--- config.mk ---
export PLATFORM = asap7
export DESIGN_NAME = uart_tx_arbiter_flat
export DESIGN_NICKNAME = d
export VERILOG_FILES = /design/src/rtl/uart_tx_arbiter_if.sv /design/src/rtl/uart_tx_arbiter.sv /design/src/flat_wrapper.sv
export SDC_FILE = /design/constraint.sdc
export NUM_CORES = 1
export LEC_CHECK = 0
export BUFFER_PORTS_ARGS = -buffer_cell BUFx4_ASAP7_75t_R
export CAP_MARGIN = 5
export CORE_UTILIZATION = 30
export CORNER = TC
export DETAILED_ROUTE_END_ITERATION = 16
export HOLD_SLACK_MARGIN = 10.0
export PLACE_DENSITY_LB_ADDON = 0.2
export SETUP_SLACK_MARGIN = 15.0
export SLEW_MARGIN = 20
export SYNTH_ARGS = -nofsm -noshare
export SYNTH_HDL_FRONTEND = slang
export SYNTH_SLANG_ARGS = --single-unit
export TNS_END_PERCENT = 10
--- constraint.sdc ---
# times in ps, capacitances in fF
create_clock -name clk_i -period 280 [get_ports clk_i]
set_input_delay 28 -clock clk_i [delete_from_list [all_inputs] [get_ports clk_i]]
set_output_delay 28 -clock clk_i [all_outputs]
set_load 1 [all_outputs]
--- src/rtl/uart_tx_arbiter_if.sv ---
// -----------------------------------------------------------------------------
// uart_tx_arbiter_if
// Bundles the requester-side handshake (req/data/ack/grant) and the UART TX
// launch interface (en/data/busy) plus the arbiter status strobes into one
// interface. Signal suffixes are written from the arbiter's point of view.
//
// Modports:
//   slave  - the arbiter itself: consumes requests and tx_busy_i, drives
//            ack/grant/launch/status outputs.
//   master - the environment (requesters + UART TX): drives requests, data
//            and busy, observes everything the arbiter produces.
//
// Signals:
//   req_i      [N_PORTS]              per-port request level
//   data_i     [N_PORTS*DATA_AMOUNT]  port k byte at [k*DATA_AMOUNT +: DATA_AMOUNT]
//   ack_o      [N_PORTS]              one-hot, one-cycle "byte latched" pulse
//   grant_id_o [$clog2(N_PORTS)]      owner of the current/last frame
//   tx_en_o                           one-cycle launch strobe to the UART TX
//   tx_data_o  [DATA_AMOUNT]          latched byte for the UART TX
//   tx_busy_i                         UART TX frame in progress
//   active_o                          arbiter is not idle
//   timeout_o                         one-cycle pulse when busy never arrived
// -----------------------------------------------------------------------------
interface uart_tx_arbiter_if #(
  parameter int N_PORTS     = 4,
  parameter int DATA_AMOUNT = 8
);

  localparam int ID_W = $clog2(N_PORTS);

  logic [N_PORTS-1:0]             req_i;
  logic [N_PORTS*DATA_AMOUNT-1:0] data_i;
  logic [N_PORTS-1:0]             ack_o;
  logic [ID_W-1:0]                grant_id_o;
  logic                           tx_en_o;
  logic [DATA_AMOUNT-1:0]         tx_data_o;
  logic                           tx_busy_i;
  logic                           active_o;
  logic                           timeout_o;

  modport slave (
    input  req_i,
    input  data_i,
    input  tx_busy_i,
    output ack_o,
    output grant_id_o,
    output tx_en_o,
    output tx_data_o,
    output active_o,
    output timeout_o
  );

  modport master (
    output req_i,
    output data_i,
    output tx_busy_i,
    input  ack_o,
    input  grant_id_o,
    input  tx_en_o,
    input  tx_data_o,
    input  active_o,
    input  timeout_o
  );

endinterface

--- src/rtl/uart_tx_arbiter.sv ---
// -----------------------------------------------------------------------------
// uart_tx_arbiter
// Round-robin arbiter and launch sequencer sharing one UART transmitter among
// N_PORTS byte requesters. In IDLE it picks the next requesting port after the
// last winner, latches that port's byte, and issues a single-cycle launch
// together with the port's ack. It then waits for the transmitter to report
// busy (or gives up after BUSY_TIMEOUT cycles), waits for the frame to end,
// and inserts GAP_CYCLES idle cycles before the next selection.
//
// Ports:
//   clk_i  - system clock, rising edge
//   rst_i  - asynchronous, active-low reset
//   bus    - uart_tx_arbiter_if.slave (requests, launch interface, status)
//
// All outputs are registered.
// -----------------------------------------------------------------------------
module uart_tx_arbiter #(
  parameter int N_PORTS      = 4,
  parameter int DATA_AMOUNT  = 8,
  parameter int GAP_CYCLES   = 0,
  parameter int BUSY_TIMEOUT = 16
) (
  input  logic              clk_i,
  input  logic              rst_i,
  uart_tx_arbiter_if.slave  bus
);

  localparam int ID_W = $clog2(N_PORTS);
  localparam int TO_W = $clog2(BUSY_TIMEOUT + 1);

  localparam logic [ID_W-1:0]    LAST_INIT = ID_W'(N_PORTS - 1);
  localparam logic [TO_W-1:0]    TO_LAST   = TO_W'(BUSY_TIMEOUT - 1);
  localparam logic [16:0]        GAP_LEN   = 17'(GAP_CYCLES);
  localparam logic [N_PORTS-1:0] ONE_HOT0  = N_PORTS'(1);

  typedef enum logic [2:0] {
    IDLE,
    LAUNCH,
    WAIT_BUSY,
    WAIT_DONE,
    GAP
  } state_t;

  state_t                 state_q,    state_d;
  logic [N_PORTS-1:0]     ack_q,      ack_d;
  logic [ID_W-1:0]        grant_q,    grant_d;
  logic [ID_W-1:0]        last_q,     last_d;
  logic                   tx_en_q,    tx_en_d;
  logic [DATA_AMOUNT-1:0] tx_data_q,  tx_data_d;
  logic                   active_q,   active_d;
  logic                   timeout_q,  timeout_d;
  logic [TO_W-1:0]        to_cnt_q,   to_cnt_d;
  logic [15:0]            gap_cnt_q,  gap_cnt_d;

  logic                   sel_found;
  logic [ID_W-1:0]        sel_idx;
  logic [ID_W-1:0]        cand_idx;
  logic [DATA_AMOUNT-1:0] sel_data;
  logic [TO_W-1:0]        to_next;

  // Round-robin search: walk the ports starting one past the last winner and
  // wrapping around, taking the first one whose request is up. The last winner
  // itself is checked last, so a port that keeps requesting cannot starve the
  // others.
  always_comb begin
    sel_found = 1'b0;
    sel_idx   = '0;
    cand_idx  = '0;
    for (int k = 1; k <= N_PORTS; k++) begin
      cand_idx = ID_W'((int'(last_q) + k) % N_PORTS);
      if (!sel_found && bus.req_i[cand_idx]) begin
        sel_found = 1'b1;
        sel_idx   = cand_idx;
      end
    end
  end

  // Byte multiplexer for the winning port. Written as a constant-index loop so
  // every slice stays in range even when N_PORTS is not a power of two.
  always_comb begin
    sel_data = '0;
    for (int k = 0; k < N_PORTS; k++) begin
      if (sel_idx == ID_W'(k)) begin
        sel_data = bus.data_i[k*DATA_AMOUNT +: DATA_AMOUNT];
      end
    end
  end

  // Sequencer next-state logic. Launch and ack strobes are produced on the
  // transition out of IDLE so that, once registered, they are high exactly for
  // the single LAUNCH cycle. The timeout counter compares its incremented
  // value so the timeout pulse lands BUSY_TIMEOUT cycles after the launch
  // strobe. Both counters are cleared whenever their state is entered, so
  // neither can wrap. A GAP of zero cycles still spends one cycle in GAP.
  always_comb begin
    state_d   = state_q;
    ack_d     = '0;
    tx_en_d   = 1'b0;
    timeout_d = 1'b0;
    grant_d   = grant_q;
    last_d    = last_q;
    tx_data_d = tx_data_q;
    to_cnt_d  = to_cnt_q;
    gap_cnt_d = gap_cnt_q;
    to_next   = to_cnt_q + TO_W'(1);

    case (state_q)
      IDLE: begin
        if (sel_found && !bus.tx_busy_i) begin
          state_d   = LAUNCH;
          tx_en_d   = 1'b1;
          ack_d     = ONE_HOT0 << sel_idx;
          grant_d   = sel_idx;
          last_d    = sel_idx;
          tx_data_d = sel_data;
        end
      end

      LAUNCH: begin
        to_cnt_d = '0;
        state_d  = WAIT_BUSY;
      end

      WAIT_BUSY: begin
        if (bus.tx_busy_i) begin
          state_d = WAIT_DONE;
        end else if (to_next == TO_LAST) begin
          timeout_d = 1'b1;
          gap_cnt_d = '0;
          state_d   = GAP;
        end else begin
          to_cnt_d = to_next;
        end
      end

      WAIT_DONE: begin
        if (!bus.tx_busy_i) begin
          gap_cnt_d = '0;
          state_d   = GAP;
        end
      end

      GAP: begin
        if ((17'(gap_cnt_q) + 17'd1) >= GAP_LEN) begin
          state_d = IDLE;
        end else begin
          gap_cnt_d = gap_cnt_q + 16'd1;
        end
      end

      default: begin
        state_d = IDLE;
      end
    endcase

    active_d = (state_d != IDLE);
  end

  // State and output registers. Reset clears everything immediately, which
  // also aborts any frame in progress without a further launch strobe, and
  // parks the round-robin pointer on the last port so port 0 wins first.
  always_ff @(posedge clk_i or negedge rst_i) begin
    if (!rst_i) begin
      state_q   <= IDLE;
      ack_q     <= '0;
      grant_q   <= '0;
      last_q    <= LAST_INIT;
      tx_en_q   <= 1'b0;
      tx_data_q <= '0;
      active_q  <= 1'b0;
      timeout_q <= 1'b0;
      to_cnt_q  <= '0;
      gap_cnt_q <= '0;
    end else begin
      state_q   <= state_d;
      ack_q     <= ack_d;
      grant_q   <= grant_d;
      last_q    <= last_d;
      tx_en_q   <= tx_en_d;
      tx_data_q <= tx_data_d;
      active_q  <= active_d;
      timeout_q <= timeout_d;
      to_cnt_q  <= to_cnt_d;
      gap_cnt_q <= gap_cnt_d;
    end
  end

  assign bus.ack_o      = ack_q;
  assign bus.grant_id_o = grant_q;
  assign bus.tx_en_o    = tx_en_q;
  assign bus.tx_data_o  = tx_data_q;
  assign bus.active_o   = active_q;
  assign bus.timeout_o  = timeout_q;

endmodule

--- src/flat_wrapper.sv ---
// flat-port wrapper written by rule: the top's interface ports become plain ports
module uart_tx_arbiter_flat 
#(
  parameter int N_PORTS      = 4,
  parameter int DATA_AMOUNT  = 8,
  parameter int GAP_CYCLES   = 0,
  parameter int BUSY_TIMEOUT = 16
)
  (clk_i, rst_i, bus_req_i, bus_data_i, bus_tx_busy_i, bus_ack_o, bus_grant_id_o, bus_tx_en_o, bus_tx_data_o, bus_active_o, bus_timeout_o);
  uart_tx_arbiter_if #(.N_PORTS(N_PORTS), .DATA_AMOUNT(DATA_AMOUNT)) bus_i ();
  input  logic clk_i;
  input  logic rst_i;
  input wire logic [$bits(bus_i.req_i)-1:0] bus_req_i;
  input wire logic [$bits(bus_i.data_i)-1:0] bus_data_i;
  input wire logic [$bits(bus_i.tx_busy_i)-1:0] bus_tx_busy_i;
  output wire logic [$bits(bus_i.ack_o)-1:0] bus_ack_o;
  output wire logic [$bits(bus_i.grant_id_o)-1:0] bus_grant_id_o;
  output wire logic [$bits(bus_i.tx_en_o)-1:0] bus_tx_en_o;
  output wire logic [$bits(bus_i.tx_data_o)-1:0] bus_tx_data_o;
  output wire logic [$bits(bus_i.active_o)-1:0] bus_active_o;
  output wire logic [$bits(bus_i.timeout_o)-1:0] bus_timeout_o;
  assign bus_i.req_i = bus_req_i;
  assign bus_i.data_i = bus_data_i;
  assign bus_i.tx_busy_i = bus_tx_busy_i;
  assign bus_ack_o = bus_i.ack_o;
  assign bus_grant_id_o = bus_i.grant_id_o;
  assign bus_tx_en_o = bus_i.tx_en_o;
  assign bus_tx_data_o = bus_i.tx_data_o;
  assign bus_active_o = bus_i.active_o;
  assign bus_timeout_o = bus_i.timeout_o;
  uart_tx_arbiter #(.N_PORTS(N_PORTS), .DATA_AMOUNT(DATA_AMOUNT), .GAP_CYCLES(GAP_CYCLES), .BUSY_TIMEOUT(BUSY_TIMEOUT)) u_core (.clk_i(clk_i), .rst_i(rst_i), .bus(bus_i));
endmodule
--- asap7_excerpts/config.mk ---
# Some lines of asap7/config.mk
# The design's config.mk overrides what is set with ?=.
export DONT_USE_CELLS          = *x1p*_ASAP7* *xp*_ASAP7*
export DONT_USE_CELLS          += SDF* ICG*
export MIN_ROUTING_LAYER       ?= M2
export MIN_CLK_ROUTING_LAYER   ?= M4
export MAX_ROUTING_LAYER       ?= M7
--- asap7_excerpts/tech.lef ---
# Some lines of asap7/lef/asap7_tech_1x_201209.lef
LAYER M1
  TYPE ROUTING ;
  DIRECTION VERTICAL ;
  PITCH 0.036 ;
  WIDTH 0.018 ;
END M1
LAYER M2
  TYPE ROUTING ;
  DIRECTION HORIZONTAL ;
  WIDTH 0.018 ;
  PITCH 0.045 0.036 ;
END M2
LAYER M3
  TYPE ROUTING ;
  DIRECTION VERTICAL ;
  PITCH 0.036 ;
  WIDTH 0.018 ;
END M3
LAYER M4
  TYPE ROUTING ;
  DIRECTION HORIZONTAL ;
  PITCH 0.048 ;
  WIDTH 0.024 ;
END M4
LAYER M5
  TYPE ROUTING ;
  DIRECTION VERTICAL ;
  PITCH 0.048 ;
  WIDTH 0.024 ;
END M5
LAYER M6
  TYPE ROUTING ;
  DIRECTION HORIZONTAL ;
  PITCH 0.064 ;
  WIDTH 0.032 ;
END M6
LAYER M7
  TYPE ROUTING ;
  DIRECTION VERTICAL ;
  PITCH 0.064 ;
  WIDTH 0.032 ;
  TYPE ROUTING ;
  DIRECTION VERTICAL ;
END M7
# Some lines of asap7/lef/asap7sc7p5t_28_R_1x_220121a.lef
SITE asap7sc7p5t
  CLASS CORE ;
  SIZE 0.054 BY 0.270 ;
END asap7sc7p5t
--- asap7_excerpts/setRC.tcl ---
# Some lines of asap7/setRC.tcl
# kohm/um and fF/um, for estimates until the routed wires are extracted.
set_layer_rc -layer M2 -resistance 4.62311E-02 -capacitance 1.84542E-01
set_layer_rc -layer M3 -resistance 3.63251E-02 -capacitance 1.53955E-01
set_layer_rc -layer M4 -resistance 2.03083E-02 -capacitance 1.89434E-01
set_layer_rc -layer M5 -resistance 1.93005E-02 -capacitance 1.71593E-01
set_layer_rc -layer M6 -resistance 1.18619E-02 -capacitance 1.76146E-01
set_layer_rc -layer M7 -resistance 1.25311E-02 -capacitance 1.47030E-01
set_wire_rc -signal -resistance 3.23151E-02 -capacitance 1.73323E-01
set_wire_rc -clock -resistance 5.13971E-02 -capacitance 1.44549E-01
--- asap7_excerpts/cells.lib ---
/* Parts of the Liberty data used for synthesis and timing (excerpt, values as in the source). It
   holds, for a selection of cell families, the type with the most total area after synthesis of the
   first run. Some cells of the worst setup path after synthesis of the first run are included. Some
   of that path's arcs have their delay table, with only the index points near the path's slews and
   loads. Of an arc's conditions, only those that set its delay on the path are kept. The other
   tables are samples, cut to their first index points. All files have the units and conditions of
   the first. Everything else is left out. */
/* asap7/lib/NLDM/asap7sc7p5t_AO_RVT_TT_nldm_211120.lib.gz */
library (asap7sc7p5t_AO_RVT_TT_nldm_211120) {
  delay_model : table_lookup;
  capacitive_load_unit (1,ff);
  leakage_power_unit : "1pW";
  time_unit : "1ps";
  voltage_unit : "1V";
  nom_temperature : 25;
  nom_voltage : 0.7;
  operating_conditions (PVT_0P7V_25C) {
    process : 1;
    temperature : 25;
    voltage : 0.7;
  }
  lu_table_template (delay_template_7x7_x1) {
    variable_1 : input_net_transition;
    variable_2 : total_output_net_capacitance;
  }
  cell (AO211x2_ASAP7_75t_R) {
    area : 0.23328;
    pin (Y) {
      direction : output;
      function : "(A1 * A2) + (B) + (C)";
      timing () {
        related_pin : "A2";
        timing_sense : positive_unate;
        timing_type : combinational;
        cell_rise (delay_template_7x7_x1) {
          index_1 ("10, 20, 40");
          index_2 ("1.44, 2.88, 5.76");
          values ( \
            "27.8398, 31.7463, 38.4008", \
            "30.0779, 33.9826, 40.6225", \
            "34.617, 38.5314, 45.1641" \
          );
        }
      }
    }
    pin (A1) {
      direction : input;
      capacitance : 0.904652;
    }
    pin (A2) {
      direction : input;
      capacitance : 0.85239;
    }
    pin (B) {
      direction : input;
      capacitance : 0.820134;
    }
    pin (C) {
      direction : input;
      capacitance : 0.859869;
    }
  }
  cell (AO32x1_ASAP7_75t_R) {
    area : 0.11664;
    pin (Y) {
      direction : output;
      function : "(A1 * A2 * A3) + (B1 * B2)";
      timing () {
        related_pin : "B1";
        timing_sense : positive_unate;
        timing_type : combinational;
        when : "(A1 * A2 * !A3 * B2)";
        cell_rise (delay_template_7x7_x1) {
          index_1 ("20, 40, 80");
          index_2 ("0.72, 1.44");
          values ( \
            "27.4928, 31.416", \
            "33.0769, 37.0781", \
            "40.7469, 44.8893" \
          );
        }
      }
    }
    pin (A1) {
      direction : input;
      capacitance : 0.502399;
    }
    pin (A2) {
      direction : input;
      capacitance : 0.416872;
    }
    pin (A3) {
      direction : input;
      capacitance : 0.465327;
    }
    pin (B1) {
      direction : input;
      capacitance : 0.443051;
    }
    pin (B2) {
      direction : input;
      capacitance : 0.401133;
    }
  }
  cell (AOI21x1_ASAP7_75t_R) {
    area : 0.11664;
    leakage_power () {
      value : 126.959;
    }
    pin (Y) {
      direction : output;
      function : "(!A1 * !B) + (!A2 * !B)";
      timing () {
        related_pin : "A2";
        timing_sense : negative_unate;
        timing_type : combinational;
        cell_fall (delay_template_7x7_x1) {
          index_1 ("10, 20");
          index_2 ("0.72, 1.44, 2.88");
          values ( \
            "9.02455, 11.1392, 15.2868", \
            "10.9649, 13.3614, 17.7008" \
          );
        }
      }
      timing () {
        related_pin : "B";
        timing_sense : negative_unate;
        timing_type : combinational;
        when : "(A1 * !A2)";
        cell_rise (delay_template_7x7_x1) {
          index_1 ("40, 80, 160");
          index_2 ("1.44, 2.88, 5.76");
          values ( \
            "23.2923, 30.0869, 41.5055", \
            "30.3837, 39.5375, 54.1464", \
            "39.7459, 52.1511, 71.3536" \
          );
        }
      }
    }
    pin (A1) {
      direction : input;
      capacitance : 1.11252;
    }
    pin (A2) {
      direction : input;
      capacitance : 0.963289;
    }
    pin (B) {
      direction : input;
      capacitance : 1.13437;
    }
  }
  cell (AOI22x1_ASAP7_75t_R) {
    area : 0.1458;
    pin (Y) {
      direction : output;
      function : "(!A1 * !B1) + (!A1 * !B2) + (!A2 * !B1) + (!A2 * !B2)";
      timing () {
        related_pin : "B2";
        timing_sense : negative_unate;
        timing_type : combinational;
        when : "(!A1 * A2 * B1)";
        cell_rise (delay_template_7x7_x1) {
          index_1 ("10, 20, 40, 80");
          index_2 ("0.72, 1.44");
          values ( \
            "13.3971, 16.3207", \
            "15.877, 18.8783", \
            "19.5424, 23.0954", \
            "24.7335, 29.2888" \
          );
        }
      }
    }
    pin (A1) {
      direction : input;
      capacitance : 1.07125;
    }
    pin (A2) {
      direction : input;
      capacitance : 1.20547;
    }
    pin (B1) {
      direction : input;
      capacitance : 0.977455;
    }
    pin (B2) {
      direction : input;
      capacitance : 1.12135;
    }
  }
}
/* asap7/lib/NLDM/asap7sc7p5t_INVBUF_RVT_TT_nldm_220122.lib.gz */
library (asap7sc7p5t_INVBUF_RVT_TT_nldm_211120) {
  lu_table_template (delay_template_7x7_x1) {
    variable_1 : input_net_transition;
    variable_2 : total_output_net_capacitance;
  }
  cell (BUFx3_ASAP7_75t_R) {
    area : 0.08748;
    pin (Y) {
      direction : output;
      function : "A";
      timing () {
        related_pin : "A";
        timing_sense : positive_unate;
        timing_type : combinational;
        cell_rise (delay_template_7x7_x1) {
          index_1 ("20, 40");
          index_2 ("5.76, 11.52");
          values ( \
            "26.961, 34.7612", \
            "32.3295, 40.228" \
          );
        }
      }
    }
    pin (A) {
      direction : input;
      capacitance : 0.62959;
    }
  }
}
/* asap7/lib/NLDM/asap7sc7p5t_SEQ_RVT_TT_nldm_220123.lib */
library (asap7sc7p5t_SEQ_RVT_TT_nldm_220123) {
  lu_table_template (delay_template_7x7) {
    variable_1 : input_net_transition;
    variable_2 : total_output_net_capacitance;
  }
  power_lut_template (passive_power_template_7x1) {
    variable_1 : input_transition_time;
  }
  cell (DFFASRHQNx1_ASAP7_75t_R) {
    area : 0.37908;
    leakage_power () {
      value : 288.555;
    }
    pin (QN) {
      direction : output;
      function : "IQN";
      timing () {
        related_pin : "CLK";
        timing_sense : non_unate;
        timing_type : rising_edge;
        cell_fall (delay_template_7x7) {
          index_1 ("5, 10, 20");
          index_2 ("2.88, 5.76");
          values ( \
            "67.2161, 80.6453", \
            "68.9454, 82.3745", \
            "72.3062, 85.7377" \
          );
        }
      }
    }
    pin (CLK) {
      direction : input;
      capacitance : 0.462899;
      internal_power () {
        when : "(!D * !RESETN * !SETN * !QN)";
        rise_power (passive_power_template_7x1) {
          index_1 ("5, 10");
          values ( \
            "0.267014, 0.264108" \
          );
        }
      }
    }
    pin (D) {
      direction : input;
      capacitance : 0.561679;
    }
    pin (RESETN) {
      direction : input;
      capacitance : 0.73979;
    }
    pin (SETN) {
      direction : input;
      capacitance : 1.07945;
    }
    ff (IQN,IQNN) {
      clear : "!SETN";
      clocked_on : "CLK";
      next_state : "!D";
      preset : "!RESETN";
    }
  }
}
/* asap7/lib/NLDM/asap7sc7p5t_SIMPLE_RVT_TT_nldm_211120.lib.gz */
library (asap7sc7p5t_SIMPLE_RVT_TT_nldm_211120) {
  power_lut_template (power_template_7x7_x1) {
    variable_1 : input_transition_time;
    variable_2 : total_output_net_capacitance;
  }
  cell (AND2x2_ASAP7_75t_R) {
    area : 0.08748;
    leakage_power () {
      value : 149.786;
    }
    pin (Y) {
      direction : output;
      function : "(A * B)";
      internal_power () {
        related_pin : "B";
        rise_power (power_template_7x7_x1) {
          index_1 ("5, 10, 20");
          index_2 ("1.44, 2.88");
          values ( \
            "0.175097, 0.183024", \
            "0.171715, 0.179555", \
            "0.165623, 0.170173" \
          );
        }
      }
    }
    pin (A) {
      direction : input;
      capacitance : 0.483326;
    }
    pin (B) {
      direction : input;
      capacitance : 0.526322;
    }
  }
  cell (NAND2x1_ASAP7_75t_R) {
    area : 0.08748;
    leakage_power () {
      value : 91.2355;
    }
    pin (Y) {
      direction : output;
      function : "(!A) + (!B)";
    }
    pin (A) {
      direction : input;
      capacitance : 0.990183;
    }
    pin (B) {
      direction : input;
      capacitance : 0.990331;
    }
  }
}
# After elaboration in Yosys (flattened, before gate mapping)
# Index checks and enable logic that the tools add are counted.
[totals] register_bits=27 input_bits=39 word_cells=77
[op_classes] addsub=5 magnitude_cmp=4 n_eq_ne=9 shifts=1 mux=35 n_reduce_logical=14
[ops] operator="$mux W8" n=4
[ops] operator="$mux W1" n=13
[ops] operator="$lt A2 B3 Y1 const B" n=4
[ops] operator="$mux W3" n=4
[ops] operator="$pmux W3 S4" n=1
[ops] operator="$mux W5" n=2
[ops] operator="$pmux W5 S2" n=1
[ops] operator="$bmux W1 S2" n=4
[ops] operator="$mux W2" n=4
[ops] operator="$mux W4" n=2
[ops] operator="$eq A3 B2 Y1 const B" n=2
[ops] operator="$add A5 B1 Y5 const B" n=1
[ops] operator="$eq A5 B4 Y1 const B" n=1
[ops] operator="$add A2 B1 Y2 const B" n=2
[ops] operator="$add A2 B2 Y2 const B" n=2
[ops] operator="$eq A2 B2 Y1 const B" n=2
[ops] operator="$logic_and A1 B1 Y1" n=4
[ops] operator="$logic_not A1 Y1" n=4
[ops] operator="$ne A2 B2 Y1 const B" n=2
[ops] operator="$shl A1 B2 Y4 const A" n=1
[ops] operator="$eq A3 B1 Y1 const B" n=1
[ops] operator="$logic_not A3 Y1" n=1
[ops] operator="$reduce_and A3 Y1" n=1
[ops] operator="$reduce_bool A3 Y1" n=1
[ops] operator="other kinds (4)" n=4

# Logic depth before layout (Yosys ltp)
# Gate-level depths: netlist of the first run.
[depth] depth_word=18 depth_mapped=7 depth_no_buf=6

# Least setup slack after synthesis of the first run
# OpenSTA, ideal clock, no wires.
[synth_timing] kind="reg-to-reg" start="register u_core.last_q[1]" end="register u_core.tx_data_q[2] (netlist: u_core.bus.tx_data_o[2])" setup_ps=28.5 t_arrival_ps=236.6 path_slack_ps=14.9 path_stages_with_launch=7 period_less_slack_ps=265.1 path_cell_list="DFFASRHQNx1 > AOI21x1 > AO211x2 > BUFx3 > AO32x1 > AOI21x1 > AOI22x1"
[synth_via] elab_chain_len=18
[synth_lines] item="start: declaration" line="uart_tx_arbiter.sv:47" source="logic [ID_W-1:0] last_q, last_d;"
[synth_lines] item="start signal: assignment" line="uart_tx_arbiter.sv:178" source="last_q <= last_d;"
[synth_lines] item="$add A2 B1 Y2" line="uart_tx_arbiter.sv:70" source="cand_idx = ID_W'((int'(last_q) + k) % N_PORTS);"
[synth_lines] item="$bmux W1 S2" line="uart_tx_arbiter.sv:71" source="if (!sel_found && bus.req_i[cand_idx]) begin"
[synth_lines] item="$mux W1 (not written as such)" line="uart_tx_arbiter.sv:71"
[synth_lines] item="$mux W1" line="uart_tx_arbiter.sv:71"
[synth_lines] item="$logic_not A1 Y1" line="uart_tx_arbiter.sv:71"
[synth_lines] item="$logic_and A1 B1 Y1" line="uart_tx_arbiter.sv:71"
[synth_lines] item="$mux W1" line="uart_tx_arbiter.sv:71"
[synth_lines] item="$logic_not A1 Y1" line="uart_tx_arbiter.sv:71"
[synth_lines] item="$logic_and A1 B1 Y1" line="uart_tx_arbiter.sv:71"
[synth_lines] item="$mux W1" line="uart_tx_arbiter.sv:71"
[synth_lines] item="$logic_not A1 Y1" line="uart_tx_arbiter.sv:71"
[synth_lines] item="$logic_and A1 B1 Y1" line="uart_tx_arbiter.sv:71"
[synth_lines] item="$mux W2" line="uart_tx_arbiter.sv:71"
[synth_lines] item="$logic_not A2 Y1" line="uart_tx_arbiter.sv:83" source="if (sel_idx == ID_W'(k)) begin"
[synth_lines] item="$mux W8 (4 in a row)" line="uart_tx_arbiter.sv:83"
[synth_lines] item="end signal: assignment" line="uart_tx_arbiter.sv:180" source="tx_data_q <= tx_data_d;"
[synth_lines] item="end: declaration" line="uart_tx_arbiter.sv:49" source="logic [DATA_AMOUNT-1:0] tx_data_q, tx_data_d;"
# Several ways; a longest one is shown, not always the timed one. The select of a mux whose other input is x is not followed.
# A chain may end at the register's enable or synchronous reset.

# Worst setup path in the final report of the first run
[layout_timing] start="register u_core.state_q[1]" end="register u_core.to_cnt_q[3]"
[layout_via] elab_chain_len=3
[layout_lines] item="start: declaration" line="uart_tx_arbiter.sv:44" source="state_t state_q, state_d;"
[layout_lines] item="start signal: assignment" line="uart_tx_arbiter.sv:175" source="state_q <= state_d;"
[layout_lines] item="$eq A3 B2 Y1 / $eq A3 B1 Y1 (equally long branches)"
[layout_lines] item="$ne A2 B2 Y1 (no line) / $reduce_bool A2 Y1 (equally long branches)"
[layout_lines] item="$reduce_and A3 Y1 (no line)"
[layout_lines] item="end signal: assignment" line="uart_tx_arbiter.sv:183" source="to_cnt_q <= to_cnt_d;"
[layout_lines] item="end: declaration" line="uart_tx_arbiter.sv:52" source="logic [TO_W-1:0] to_cnt_q, to_cnt_d;"
# Several ways; a longest one is shown, not always the timed one.

# The excerpt's cells in the synthesized netlist of the first run
[synth_cells_by_type] cell_type="DFFASRHQNx1" n=27 area_um2=10.235
[synth_cells_by_type] cell_type="AND2x2" n=21 area_um2=1.837
[synth_cells_by_type] cell_type="NAND2x1" n=15 area_um2=1.312
[synth_cells_by_type] cell_type="AOI21x1" n=11 area_um2=1.283
[synth_cells_by_type] cell_type="AOI22x1" n=5 area_um2=0.729
[synth_cells_by_type] cell_type="AO32x1" n=5 area_um2=0.583
[synth_cells_by_type] cell_type="AO211x2" n=1 area_um2=0.233
[synth_cells_by_type] cell_type="BUFx3" n=1 area_um2=0.087
[synth_cells_by_type] cell_type="types not in the excerpt (23)" n=101 area_um2=9.317
[synth_cells_by_type] cell_type="all cells" n=187 area_um2=25.617

# Worst setup path after synthesis of the first run, arc by arc
# OpenSTA, ideal clock, no wires.
[synth_launch] kind="reg-to-reg" launch_clock_arrival_ps=0.0
[synth_arcs] cell_type="DFFASRHQNx1" pins="CLK -> QN" edges="rise -> fall" input_slew_ps=0.0 load_fF=4.70 cell_delay_ps=74.0
[synth_arcs] cell_type="AOI21x1" pins="B -> Y" edges="fall -> rise" input_slew_ps=49.7 load_fF=2.72 cell_delay_ps=31.6
[synth_arcs] cell_type="AO211x2" pins="A2 -> Y" edges="rise -> rise" input_slew_ps=38.8 load_fF=4.67 cell_delay_ps=42.4
[synth_arcs] cell_type="BUFx3" pins="A -> Y" edges="rise -> rise" input_slew_ps=27.0 load_fF=7.38 cell_delay_ps=31.0
[synth_arcs] cell_type="AO32x1" pins="B1 -> Y" edges="rise -> rise" input_slew_ps=25.9 load_fF=0.96 cell_delay_ps=30.5
[synth_arcs] cell_type="AOI21x1" pins="A2 -> Y" edges="rise -> fall" input_slew_ps=16.1 load_fF=1.12 cell_delay_ps=11.5
[synth_arcs] cell_type="AOI22x1" pins="B2 -> Y" edges="fall -> rise" input_slew_ps=22.3 load_fF=0.56 cell_delay_ps=15.6
[synth_capture] t_arrival_ps=236.6 required_time_ps=251.5 path_slack_ps=14.9

==> run summary, run 1 <==
Vias per std cell = 5.55
R2R Setup Slk = 18 ps
Synthesis Warnings = 1
Final Skew = 5.61 ps
Hold Crit Class = in2reg
Hold Fails Final Rpt = 0
Pwr Total = 0.000623 W
Pins Over Slew Limit = 0
Top cells by area, synth = DFFASRHQNx1, AND2x2, NAND2x1
Lkg Pwr = 26.2 nW
Gpl congestion = 0.527
Pwr dens = 17700 nW/µm²
Crit path DAT = 301 ps
Die Span Y = 11.2 µm
Post-synthesis sequential area ratio = 0.400
Netlist cell types = 31
F_max = 3810 MHz
Source of the worst hold timing path = bus_data_i[2]
Post-Place Cells = 337
Period minus WS final = 262 ps
Critical Path End = u_core.to_cnt_q[3]
Share of the synthesized area in the top cell type = 0.400
Core footprint = 81.8 µm²
Multi-input gate area = 13.2 µm²
Most frequent cells in the layout = BUFx4, INVx1, DFFASRHQNx1, TIEHIx1, AND2x2
Final Cell Area = 35.3 µm²
Worst-Margin Slew = 123 ps
Reg clk slew, reported paths = 49 ps
# clock sinks = 27
# port buffers = 55
Register Area = 10.2 µm²
Dpl ws = 15.5 ps
Synth Area per Inst = 0.137 µm²
Row count = 33
First-pass GRT wire length = 874 µm
Peak supply drop = 5.05 mV
WL final = 531 µm
Via Count = 1920
Post-route setup slack = 17.7 ps
TritonCTS clock tree = built
Dpl hpwl = 436 µm
GRT Residual Overflow = 0
Fin crit share = 0.937
Drt wl/cell = 1.53 µm
DIE AREA = 126 µm²
CTS Buf Count = 3
Final Net Count = 320
Antenna viol nets, final = 0
MaxCap Viol Count = 0
Post-Route Setup TNS = 0 ps
Post-synth top area cell = DFFASRHQNx1
First DRT Iteration DRCs = 53
Starting density of the core = 0.313
Post-route DRC violation count = 0
Worst Path Max Fanout = 7
Clock buffer depth = 2
Ports = 56
Synth Instances = 187
Run status = finished clean
Clock latency on the worst-skew pair = 53 ps
Post-DP Area = 34.4 µm²
RSZ-0062 raised after global routing = true
CP startpoint = u_core.state_q[1]
Slew headroom = 0.615
CP required = 318 ps
Fin cells = 346
R2R depth = 5
Vias in the first global route = 1923
Die Wd = 11.2 µm
CTS root buf = BUFx2
Crit end category = flop
Startpoint type of the worst setup path = flop
Setup Crit Path Kind = reg2reg
N_diodes = 0
Reg2reg start = u_core.state_q[1]
Final setup viols = 0
Number of detailed-route iterations in the first pass = 3
Pin count of the biggest net entering global routing = 28
Number of synthesized register bits = 27
Mapped cell area = 25.6 µm²
Reg-to-Reg End = u_core.to_cnt_q[3]
Area added between synthesis and finish = 37.7%
Fill cell count = 450
Post_cts resized = 0
H-tree depth = 1
Tot GR Track Use = 0.0540
Most common cell after layout, fill and taps aside = BUFx4
Ratio of cells with drive above 1 in the final layout = 0.425
[worst max-delay path: stages (launching register included)]
cell and delay [ps]:
DFFASRHQNx1 90, INVx1 22, AND5x1 42, AO21x1 41
AO21x1 28, AND3x1 25
[worst min-delay path by stage]
stage                                         end  slack [ps]  cells after the start
after floorplan                  u_core.last_q[0]           1                      0
after global placement        u_core.bus.active_o          45                      1
after detailed placement      u_core.bus.active_o          44                      1
after CTS                 u_core.bus.tx_data_o[2]          14                      4
after global routing      u_core.bus.tx_data_o[2]          11                      4
final                     u_core.bus.tx_data_o[2]          14                      4
[flip-flops by register name (all words and copies together) (netlist names)]
name                   count
u_core.bus.tx_en_o         1
u_core.bus.timeout_o       1
u_core.bus.active_o        1
u_core.bus.ack_o           4
u_core.bus.grant_id_o      2
u_core.to_cnt_q            5
u_core.bus.tx_data_o       8
u_core.state_q             3
u_core.last_q              2
[repair_timing]
item                       CTS  global route
pin swaps                    1             1
setup buffers                0             2
hold buffers                 3             0
setup endpoints to repair    8            11
hold endpoints to repair    28             0
[cell families after synthesis]
group | after synthesis | share of synthesized area
buffers and inverters | 35 | 0.0842
xor gates and xnor gates | 1 | 0.00626
DFF | 27 | 0.400
AOI/OAI and AO/OA | 58 | 0.273
other | 1 | 0.00171
and+or+nand+nor | 65 | 0.236
[cells in the mapped netlist (all sizes together)]
library cell and instances:
AND2 23, AND3 9, AND4 2, AND5 2, AO21 14, AO211 1
AO32 5, AOI21 11, AOI211 1, AOI22 5, AOI221 2, BUF 6
DFFASRHQN 27, INV 29, NAND2 16, NOR2 5, OA21 12, OA211 1
OA31 3, OAI21 3, OR2 3, OR3 5, TIEHI 1, XNOR2 1
[per-stage QoR]
step	hold WS, ps	utilization
6_report	13.9	0.431
5_1_grt	11.2	0.431
4_1_cts	14.0	0.429
3_5_place_dp	44.3	0.421
3_3_place_gp	44.5	0.421
2_1_floorplan	1.33	-
[layer usage]
metal	share of wire	up-vias	routed length (µm)	track usage
M1	-	790	-	-
M2	0.40	1002	212	0.116
M3	0.44	103	236	0.101
M4	0.12	25	63	0.0326
M5	0.032	0	17	0.0164
M6	0	0	0	0
M7	0	-	0	0
[report_power, final]
part           total (W)  switching, W  leakage [nW]  internal [W]
Sequential      0.000195     0.0000352          4.53      0.000160
Combinational   0.000367      0.000170          21.2      0.000196
Clock          0.0000616     0.0000355         0.512     0.0000261
Total           0.000623      0.000241          26.2      0.000382
[final cells by class]
type	instances	area share
multi-input cells	124	0.374
repair buffers	69	0.198
flip-flops and latches	27	0.290
well taps	66	0.0545
clock buffers	4	0.0120
inverters	29	0.0388
tie cells	27	0.0335
No activity file was read; power rests on OpenSTA's default activity.
==> inputs of run 2 (changes only) <==
Settings changed: BUFFER_PORTS_ARGS -buffer_cell BUFx4_ASAP7_75t_R to -buffer_cell BUFx2_ASAP7_75t_R.
==> run summary, run 2 (same netlist as run 1, synthesis figures left out) <==
MaxCap Viol Count = 0 (unchanged)
Area added between synthesis and finish = 36.8% (was 37.7%)
Lkg Pwr = 24.5 nW (was 26.2 nW)
Most common cell after layout, fill and taps aside = BUFx2 (was BUFx4)
Setup Crit Path Kind = reg2reg (unchanged)
Dpl ws = 22.3 ps (was 15.5 ps)
M3 Resource Use GR = 0.104 (was 0.101)
Dpl hpwl = 434 µm (was 436 µm)
Startpoint type of the worst setup path = flop (unchanged)
Vias in the first global route = 1991 (was 1923)
Most frequent cells in the layout = BUFx2, INVx1, DFFASRHQNx1, TIEHIx1, AND2x2 (was BUFx4, INVx1, DFFASRHQNx1, TIEHIx1, AND2x2)
Fill cell count = 441 (was 450)
Number of detailed-route iterations in the first pass = 2 (was 3)
Antenna viol nets, final = 0 (unchanged)
Critical Path Slowest Stage Cell = DFFASRHQNx1 (unchanged)
Via Count = 2046 (was 1920)
CTS root buf = BUFx2 (unchanged)
Core footprint = 81.8 µm² (unchanged)
Hold EP = u_core.bus.tx_data_o[0] (was u_core.bus.tx_data_o[2])
Final Net Count = 338 (was 320)
CTS Buf Count = 3 (unchanged)
Ratio of cells with drive above 1 in the final layout = 0.460 (was 0.425)
GRT Residual Overflow = 0 (unchanged)
Post-route DRC violation count = 0 (unchanged)
Reg-to-Reg End = u_core.to_cnt_q[3] (unchanged)
First DRT Iteration DRCs = 58 (was 53)
Crit path top cell by count = AO21x1 (unchanged)
Post-Route Setup TNS = 0 ps (unchanged)
RSZ-0062 raised after global routing = true (unchanged)
Pwr dens = 17600 nW/µm² (was 17700 nW/µm²)
Source of the worst hold timing path = bus_data_i[8] (was bus_data_i[2])
Drt wl/cell = 1.52 µm (was 1.53 µm)
Starting density of the core = 0.313 (unchanged)
Die Span Y = 11.2 µm (unchanged)
N_diodes = 0 (unchanged)
Final core utilization = 0.428 (was 0.431)
Peak supply drop = 3.55 mV (was 5.05 mV)
Row count = 33 (unchanged)
Tot GR Track Use = 0.0566 (was 0.0540)
Die Wd = 11.2 µm (unchanged)
M2 GRT Util = 0.129 (was 0.116)
WL final = 555 µm (was 531 µm)
F_max = 3880 MHz (was 3810 MHz)
Run status = finished clean (unchanged)
GRT busiest layer = M2 (unchanged)
Post-route setup slack = 22.1 ps (was 17.7 ps)
Vias per std cell = 5.62 (was 5.55)
Slowest cell delay on critical path = 85 ps (was 90 ps)
First-pass GRT wire length = 917 µm (was 874 µm)
Pins Over Slew Limit = 0 (unchanged)
TritonCTS clock tree = built (unchanged)
Worst Hold Depth = 4 (unchanged)
Crit end category = flop (unchanged)
Hold Fails Final Rpt = 0 (unchanged)
Largest register FFs = 8 (unchanged)
Clock latency on the worst-skew pair = 52 ps (was 53 ps)
Pin count of the biggest net entering global routing = 26 (was 28)
Worst-Margin Slew = 113 ps (was 123 ps)
Worst Path Max Fanout = 6 (was 7)
Ports = 56 (unchanged)
M4 GRT Util = 0.0278 (was 0.0326)
R2R depth = 5 (unchanged)
WHS = 12.0 ps (was 13.9 ps)
Pwr Total = 0.000616 W (was 0.000623 W)
Buf+Inv Stages, Crit Path = 1 (unchanged)
R2R Setup Slk = 22 ps (was 18 ps)
Reg2reg start = u_core.to_cnt_q[0] (was u_core.state_q[1])
Critical path, cell by cell = INVx1 > AND5x1 > AO21x1 > AO21x1 > AND3x1 (unchanged)
Clock buffer depth = 2 (unchanged)
Final setup viols = 0 (unchanged)
DIE AREA = 126 µm² (unchanged)
Slew headroom = 0.648 (was 0.615)
H-tree depth = 1 (unchanged)
Gpl congestion = 0.527 (about the same)
Crit path max-delay family = flip-flops (unchanged)
CP required = 322 ps (was 318 ps)
Fin crit share = 0.921 (was 0.937)
# port buffers = 55 (unchanged)
Final Skew = 5.17 ps (was 5.61 ps)
Reg clk slew, reported paths = 48 ps (was 49 ps)
Period minus WS final = 258 ps (was 262 ps)
# clock sinks = 27 (unchanged)
Crit path DAT = 300 ps (was 301 ps)
Hold Crit Class = in2reg (unchanged)
[run 2: cell count changes in the layout (fill, tap and decap cells not counted), sizes merged]
cell  delta
BUF     +18
[run 2: worst max path at each step]
stage                       startpoint                 endpoint  depth (start not counted)
finish              u_core.to_cnt_q[0]       u_core.to_cnt_q[3]                          5
global route        u_core.to_cnt_q[0]       u_core.to_cnt_q[3]                          5
CTS                   u_core.last_q[0]  u_core.bus.tx_data_o[6]                          5
detailed placement    u_core.last_q[0]  u_core.bus.tx_data_o[6]                          5
global placement      u_core.last_q[0]  u_core.bus.tx_data_o[7]                          5
floorplan             u_core.last_q[1]  u_core.bus.tx_data_o[2]                          6
[run 2: stage by stage]
step                area [µm²]  std cells
floorplan                 26.8        213
global placement          32.8        337
detailed placement        32.8        337
CTS                       34.4        357
global route              35.0        364
finish                    35.0        364
[run 2: metal layers]
| metal | vias to the layer above | part of all wire | routed length [µm] |
|---|---|---|---|
| M1 | 826 | - | - |
| M2 | 1081 | 0.40 | 223 |
| M3 | 114 | 0.45 | 249 |
| M4 | 25 | 0.11 | 62 |
| M5 | 0 | 0.034 | 19 |
| M6 | 0 | 0 | 0 |
| M7 | - | 0 | 0 |
[run 2: repair_timing]
item | 4_1_cts | 5_1_grt
setup buffers | 0 | 5
hold buffers | 16 | 2
gates resized for setup | 0 | 0
hold endpoints to repair | 34 | 2
setup endpoints to repair | 0 | 11
[run 2: layout make-up]
| cell class | instances | area (µm²) | share of cell area |
|---|---|---|---|
| sequential | 27 | 10.2 | 0.292 |
| tie | 27 | 1.18 | 0.0337 |
| inverter | 29 | 1.37 | 0.0391 |
| multi-input combinational | 124 | 13.2 | 0.376 |
| clock buffer | 4 | 0.423 | 0.0121 |
| tap | 66 | 1.92 | 0.0549 |
| timing repair buffer | 87 | 6.72 | 0.192 |
[run 2: power breakdown]
part / internal, W / switching (W) / total, W
Sequential: 0.000160 / 0.0000327 / 0.000193
Clock: 0.0000261 / 0.0000358 / 0.0000619
Combinational: 0.000184 / 0.000177 / 0.000361
[run 2: worst register-to-register path, stage delays in order, from the launching register on]
cell and delay, ps:
DFFASRHQNx1 85, INVx1 26, AND5x1 42, AO21x1 41, AO21x1 29, AND3x1 24
==> inputs of run 3 (changes only) <==
Settings changed: ABC_AREA set to 1.
==> run summary, run 3 <==
Fin crit share = 1.23 (was 0.921)
# clock sinks = 27 (unchanged)
Critical Path Slowest Stage Cell = DFFASRHQNx1 (unchanged)
FFs w/ async S/R, synth = 1.00 (unchanged)
Area added between synthesis and finish = 37.0% (was 36.8%)
Ratio of cells with drive above 1 in the final layout = 0.390 (was 0.460)
Hold Fails Final Rpt = 0 (unchanged)
Synthesis Warnings = 1 (unchanged)
Synth Area per Inst = 0.128 µm² (was 0.137 µm²)
Fin cells = 473 (was 364)
Post-DP Area = 43.3 µm² (was 32.8 µm²)
TritonCTS clock tree = built (unchanged)
Crit end category = flop (unchanged)
Final Net Count = 437 (was 338)
Tot GR Track Use = 0.0522 (was 0.0566)
Period minus WS final = 344 ps (was 258 ps)
Ports = 56 (unchanged)
Post-Place Cells = 451 (was 337)
Pwr dens = 27700 nW/µm² (was 17600 nW/µm²)
Post-route DRC violation count = 0 (unchanged)
Antenna viol nets, final = 0 (unchanged)
Peak supply drop = 7.02 mV (was 3.55 mV)
Failing checks = negative setup slack
Post-synthesis sequential area ratio = 0.309 (was 0.400)
Dpl hpwl = 537 µm (was 434 µm)
GRT Residual Overflow = 0 (unchanged)
Lkg Pwr = 32.2 nW (was 24.5 nW)
Final setup viols = 19 (was 0)
Mapped cell area = 33.1 µm² (was 25.6 µm²)
Startpoint type of the worst setup path = flop (unchanged)
Worst-Margin Slew = 111 ps (was 113 ps)
# port buffers = 55 (unchanged)
Share of the synthesized area in the top cell type = 0.309 (was 0.400)
WL final = 637 µm (was 555 µm)
CTS Buf Count = 3 (unchanged)
Clock latency on the worst-skew pair = 52 ps (about the same)
Synth cell count leaders = INVx1, NOR2x1, DFFASRHQNx1, NAND2x1, NOR3x1 (was INVx1, DFFASRHQNx1, AND2x2, NAND2x1, AO21x1)
Crit path DAT = 380 ps (was 300 ps)
Vias in the first global route = 2485 (was 1991)
Clock buffer depth = 2 (unchanged)
Gpl congestion = 0.515 (was 0.527)
First DRT Iteration DRCs = 55 (was 58)
Synth Instances = 259 (was 187)
Post-synth top area cell = DFFASRHQNx1 (unchanged)
F_max = 2900 MHz (was 3880 MHz)
WHS = 10.9 ps (was 12.0 ps)
Final Cell Area = 45.3 µm² (was 35.0 µm²)
Core footprint = 107 µm² (was 81.8 µm²)
MaxCap Viol Count = 0 (unchanged)
Number of synthesized register bits = 27 (unchanged)
Crit path max-delay family = buffers and inverters (was flip-flops)
DIE AREA = 156 µm² (was 126 µm²)
H-tree depth = 1 (unchanged)
Pin count of the biggest net entering global routing = 26 (unchanged)
N_diodes = 0 (unchanged)
Hold Crit Class = in2reg (unchanged)
Drt wl/cell = 1.35 µm (was 1.52 µm)
Critical path, cell by cell = BUFx6f > BUFx12f > XOR2x1 > OAI21x1 > NAND2x2 > OAI21x1 > BUFx3 > OAI21x1 > BUFx3 > AND3x1 > NOR2x1 > AOI21x1 (was INVx1 > AND5x1 > AO21x1 > AO21x1 > AND3x1)
RSZ-0062 raised after global routing = true (unchanged)
Most common cell after layout, fill and taps aside = BUFx2 (unchanged)
Run status = finished with violations (was finished clean)
Slowest cell delay on critical path = 67 ps (was 85 ps)
Slew headroom = 0.653 (was 0.648)
Worst Path Max Fanout = 6 (unchanged)
Largest register FFs = 8 (unchanged)
Via Count = 2469 (was 2046)
First-pass GRT wire length = 1060 µm (was 917 µm)
Vias per std cell = 5.22 (was 5.62)
CP required = 315 ps (was 322 ps)
Row count = 38 (was 33)
Starting density of the core = 0.309 (was 0.313)
Die Span Y = 12.5 µm (was 11.2 µm)
CTS root buf = BUFx2 (unchanged)
Buf+Inv Stages, Crit Path = 4 (was 1)
Netlist cell types = 34 (was 31)
Most frequent cells in the layout = BUFx2, INVx1, NOR2x1 (was BUFx2, INVx1, DFFASRHQNx1, TIEHIx1, AND2x2)
Pins Over Slew Limit = 0 (unchanged)
Setup Crit Path Kind = reg2reg (unchanged)
Most numerous cell in the Yosys netlist = INVx1 (unchanged)
Post-Route Setup TNS = -828 ps (was 0 ps)
Post-route setup slack = -64.4 ps (was 22.1 ps)
Final Skew = 5.35 ps (was 5.17 ps)
Reg clk slew, reported paths = 47 ps (was 48 ps)
Top cells by area, synth = DFFASRHQNx1, NOR3x1, NOR2x1 (was DFFASRHQNx1, AND2x2, NAND2x1)
Die Wd = 12.5 µm (was 11.2 µm)
Prevailing post-synth register cell = DFFASRHQNx1 (unchanged)
Crit path top cell by count = OAI21x1 (was AO21x1)
Number of detailed-route iterations in the first pass = 2 (unchanged)
-- run 3: logic make-up after synthesis --
group                  after synthesis  synth area share
buffers and inverters               69             0.131
other                                1           0.00132
AND/OR/NAND/NOR                    119             0.407
AO/OA/AOI/OAI                       37             0.121
XOR/XNOR                             6            0.0300
flip-flops                          27             0.309
-- run 3: per-layer routing --
layer / part of all wire / wire length [µm] / GRT usage
M3: 0.46 / 290 / 0.102
M7: 0 / 0 / 0
M5: 0.041 / 26 / 0.0119
M4: 0.071 / 45 / 0.0134
M6: 0 / 0 / 0
M2: 0.43 / 275 / 0.127
-- run 3: area by class of cell --
cell class              instances  area [µm²]
flip-flops and latches         27        10.2
clock buffers                   4       0.423
fillers                       591        61.6
inverters                      62        2.87
repair buffers                115        9.83
multi-input cells             162        18.6
well taps                      76        2.22
tie cells                      27        1.18
-- run 3: through the flow --
| step | total power, W | util | setup WS [ps] |
|---|---|---|---|
| floorplan | 0.000946 | - | -79.8 |
| global placement | 0.00119 | 0.405 | -57.5 |
| detailed placement | 0.00119 | 0.405 | -60.1 |
| CTS | 0.00125 | 0.421 | -66.6 |
| global route | 0.00132 | 0.424 | -79.5 |
| finish | 0.00125 | 0.424 | -64.4 |
-- run 3: final timing paths --
path / start / to / slack, ps / cells past startpoint
max: u_core.last_q[0] / u_core.bus.tx_data_o[5] / -64 / 12
min: bus_data_i[30] / u_core.bus.tx_data_o[6] / 11 / 5
max reg2reg: u_core.last_q[0] / u_core.bus.tx_data_o[5] / -64 / 12
min reg2reg: u_core.bus.tx_data_o[1] / u_core.bus.tx_data_o[1] / 68 / 3
max in group asynchronous: rst_i / u_core.bus.tx_data_o[6] / 201 / 5
min in group asynchronous: rst_i / u_core.last_q[0] / 23 / 5
-- run 3: tightest hold or removal path: cells and delay by family --
| kind | cells | cell delay [ps] |
|---|---|---|
| AO/OA/AOI/OAI | 1 | 9 |
| buffers and inverters | 1 | 16 |
| AND/OR/NAND/NOR | 3 | 32 |
-- run 3: power breakdown --
| part | total [W] | switching (W) | internal [W] |
|---|---|---|---|
| Sequential | 0.000187 | 0.0000190 | 0.000168 |
| Combinational | 0.00101 | 0.000557 | 0.000449 |
| Clock | 0.0000612 | 0.0000350 | 0.0000261 |
-- run 3: repair_timing --
item                       4_1_cts  5_1_grt
setup buffers                    0        1
hold buffers                    17        0
setup endpoints to repair       19       21
pin swaps                        4        9
hold endpoints to repair        38        0
resized for setup                0        4
cloned                           0        0
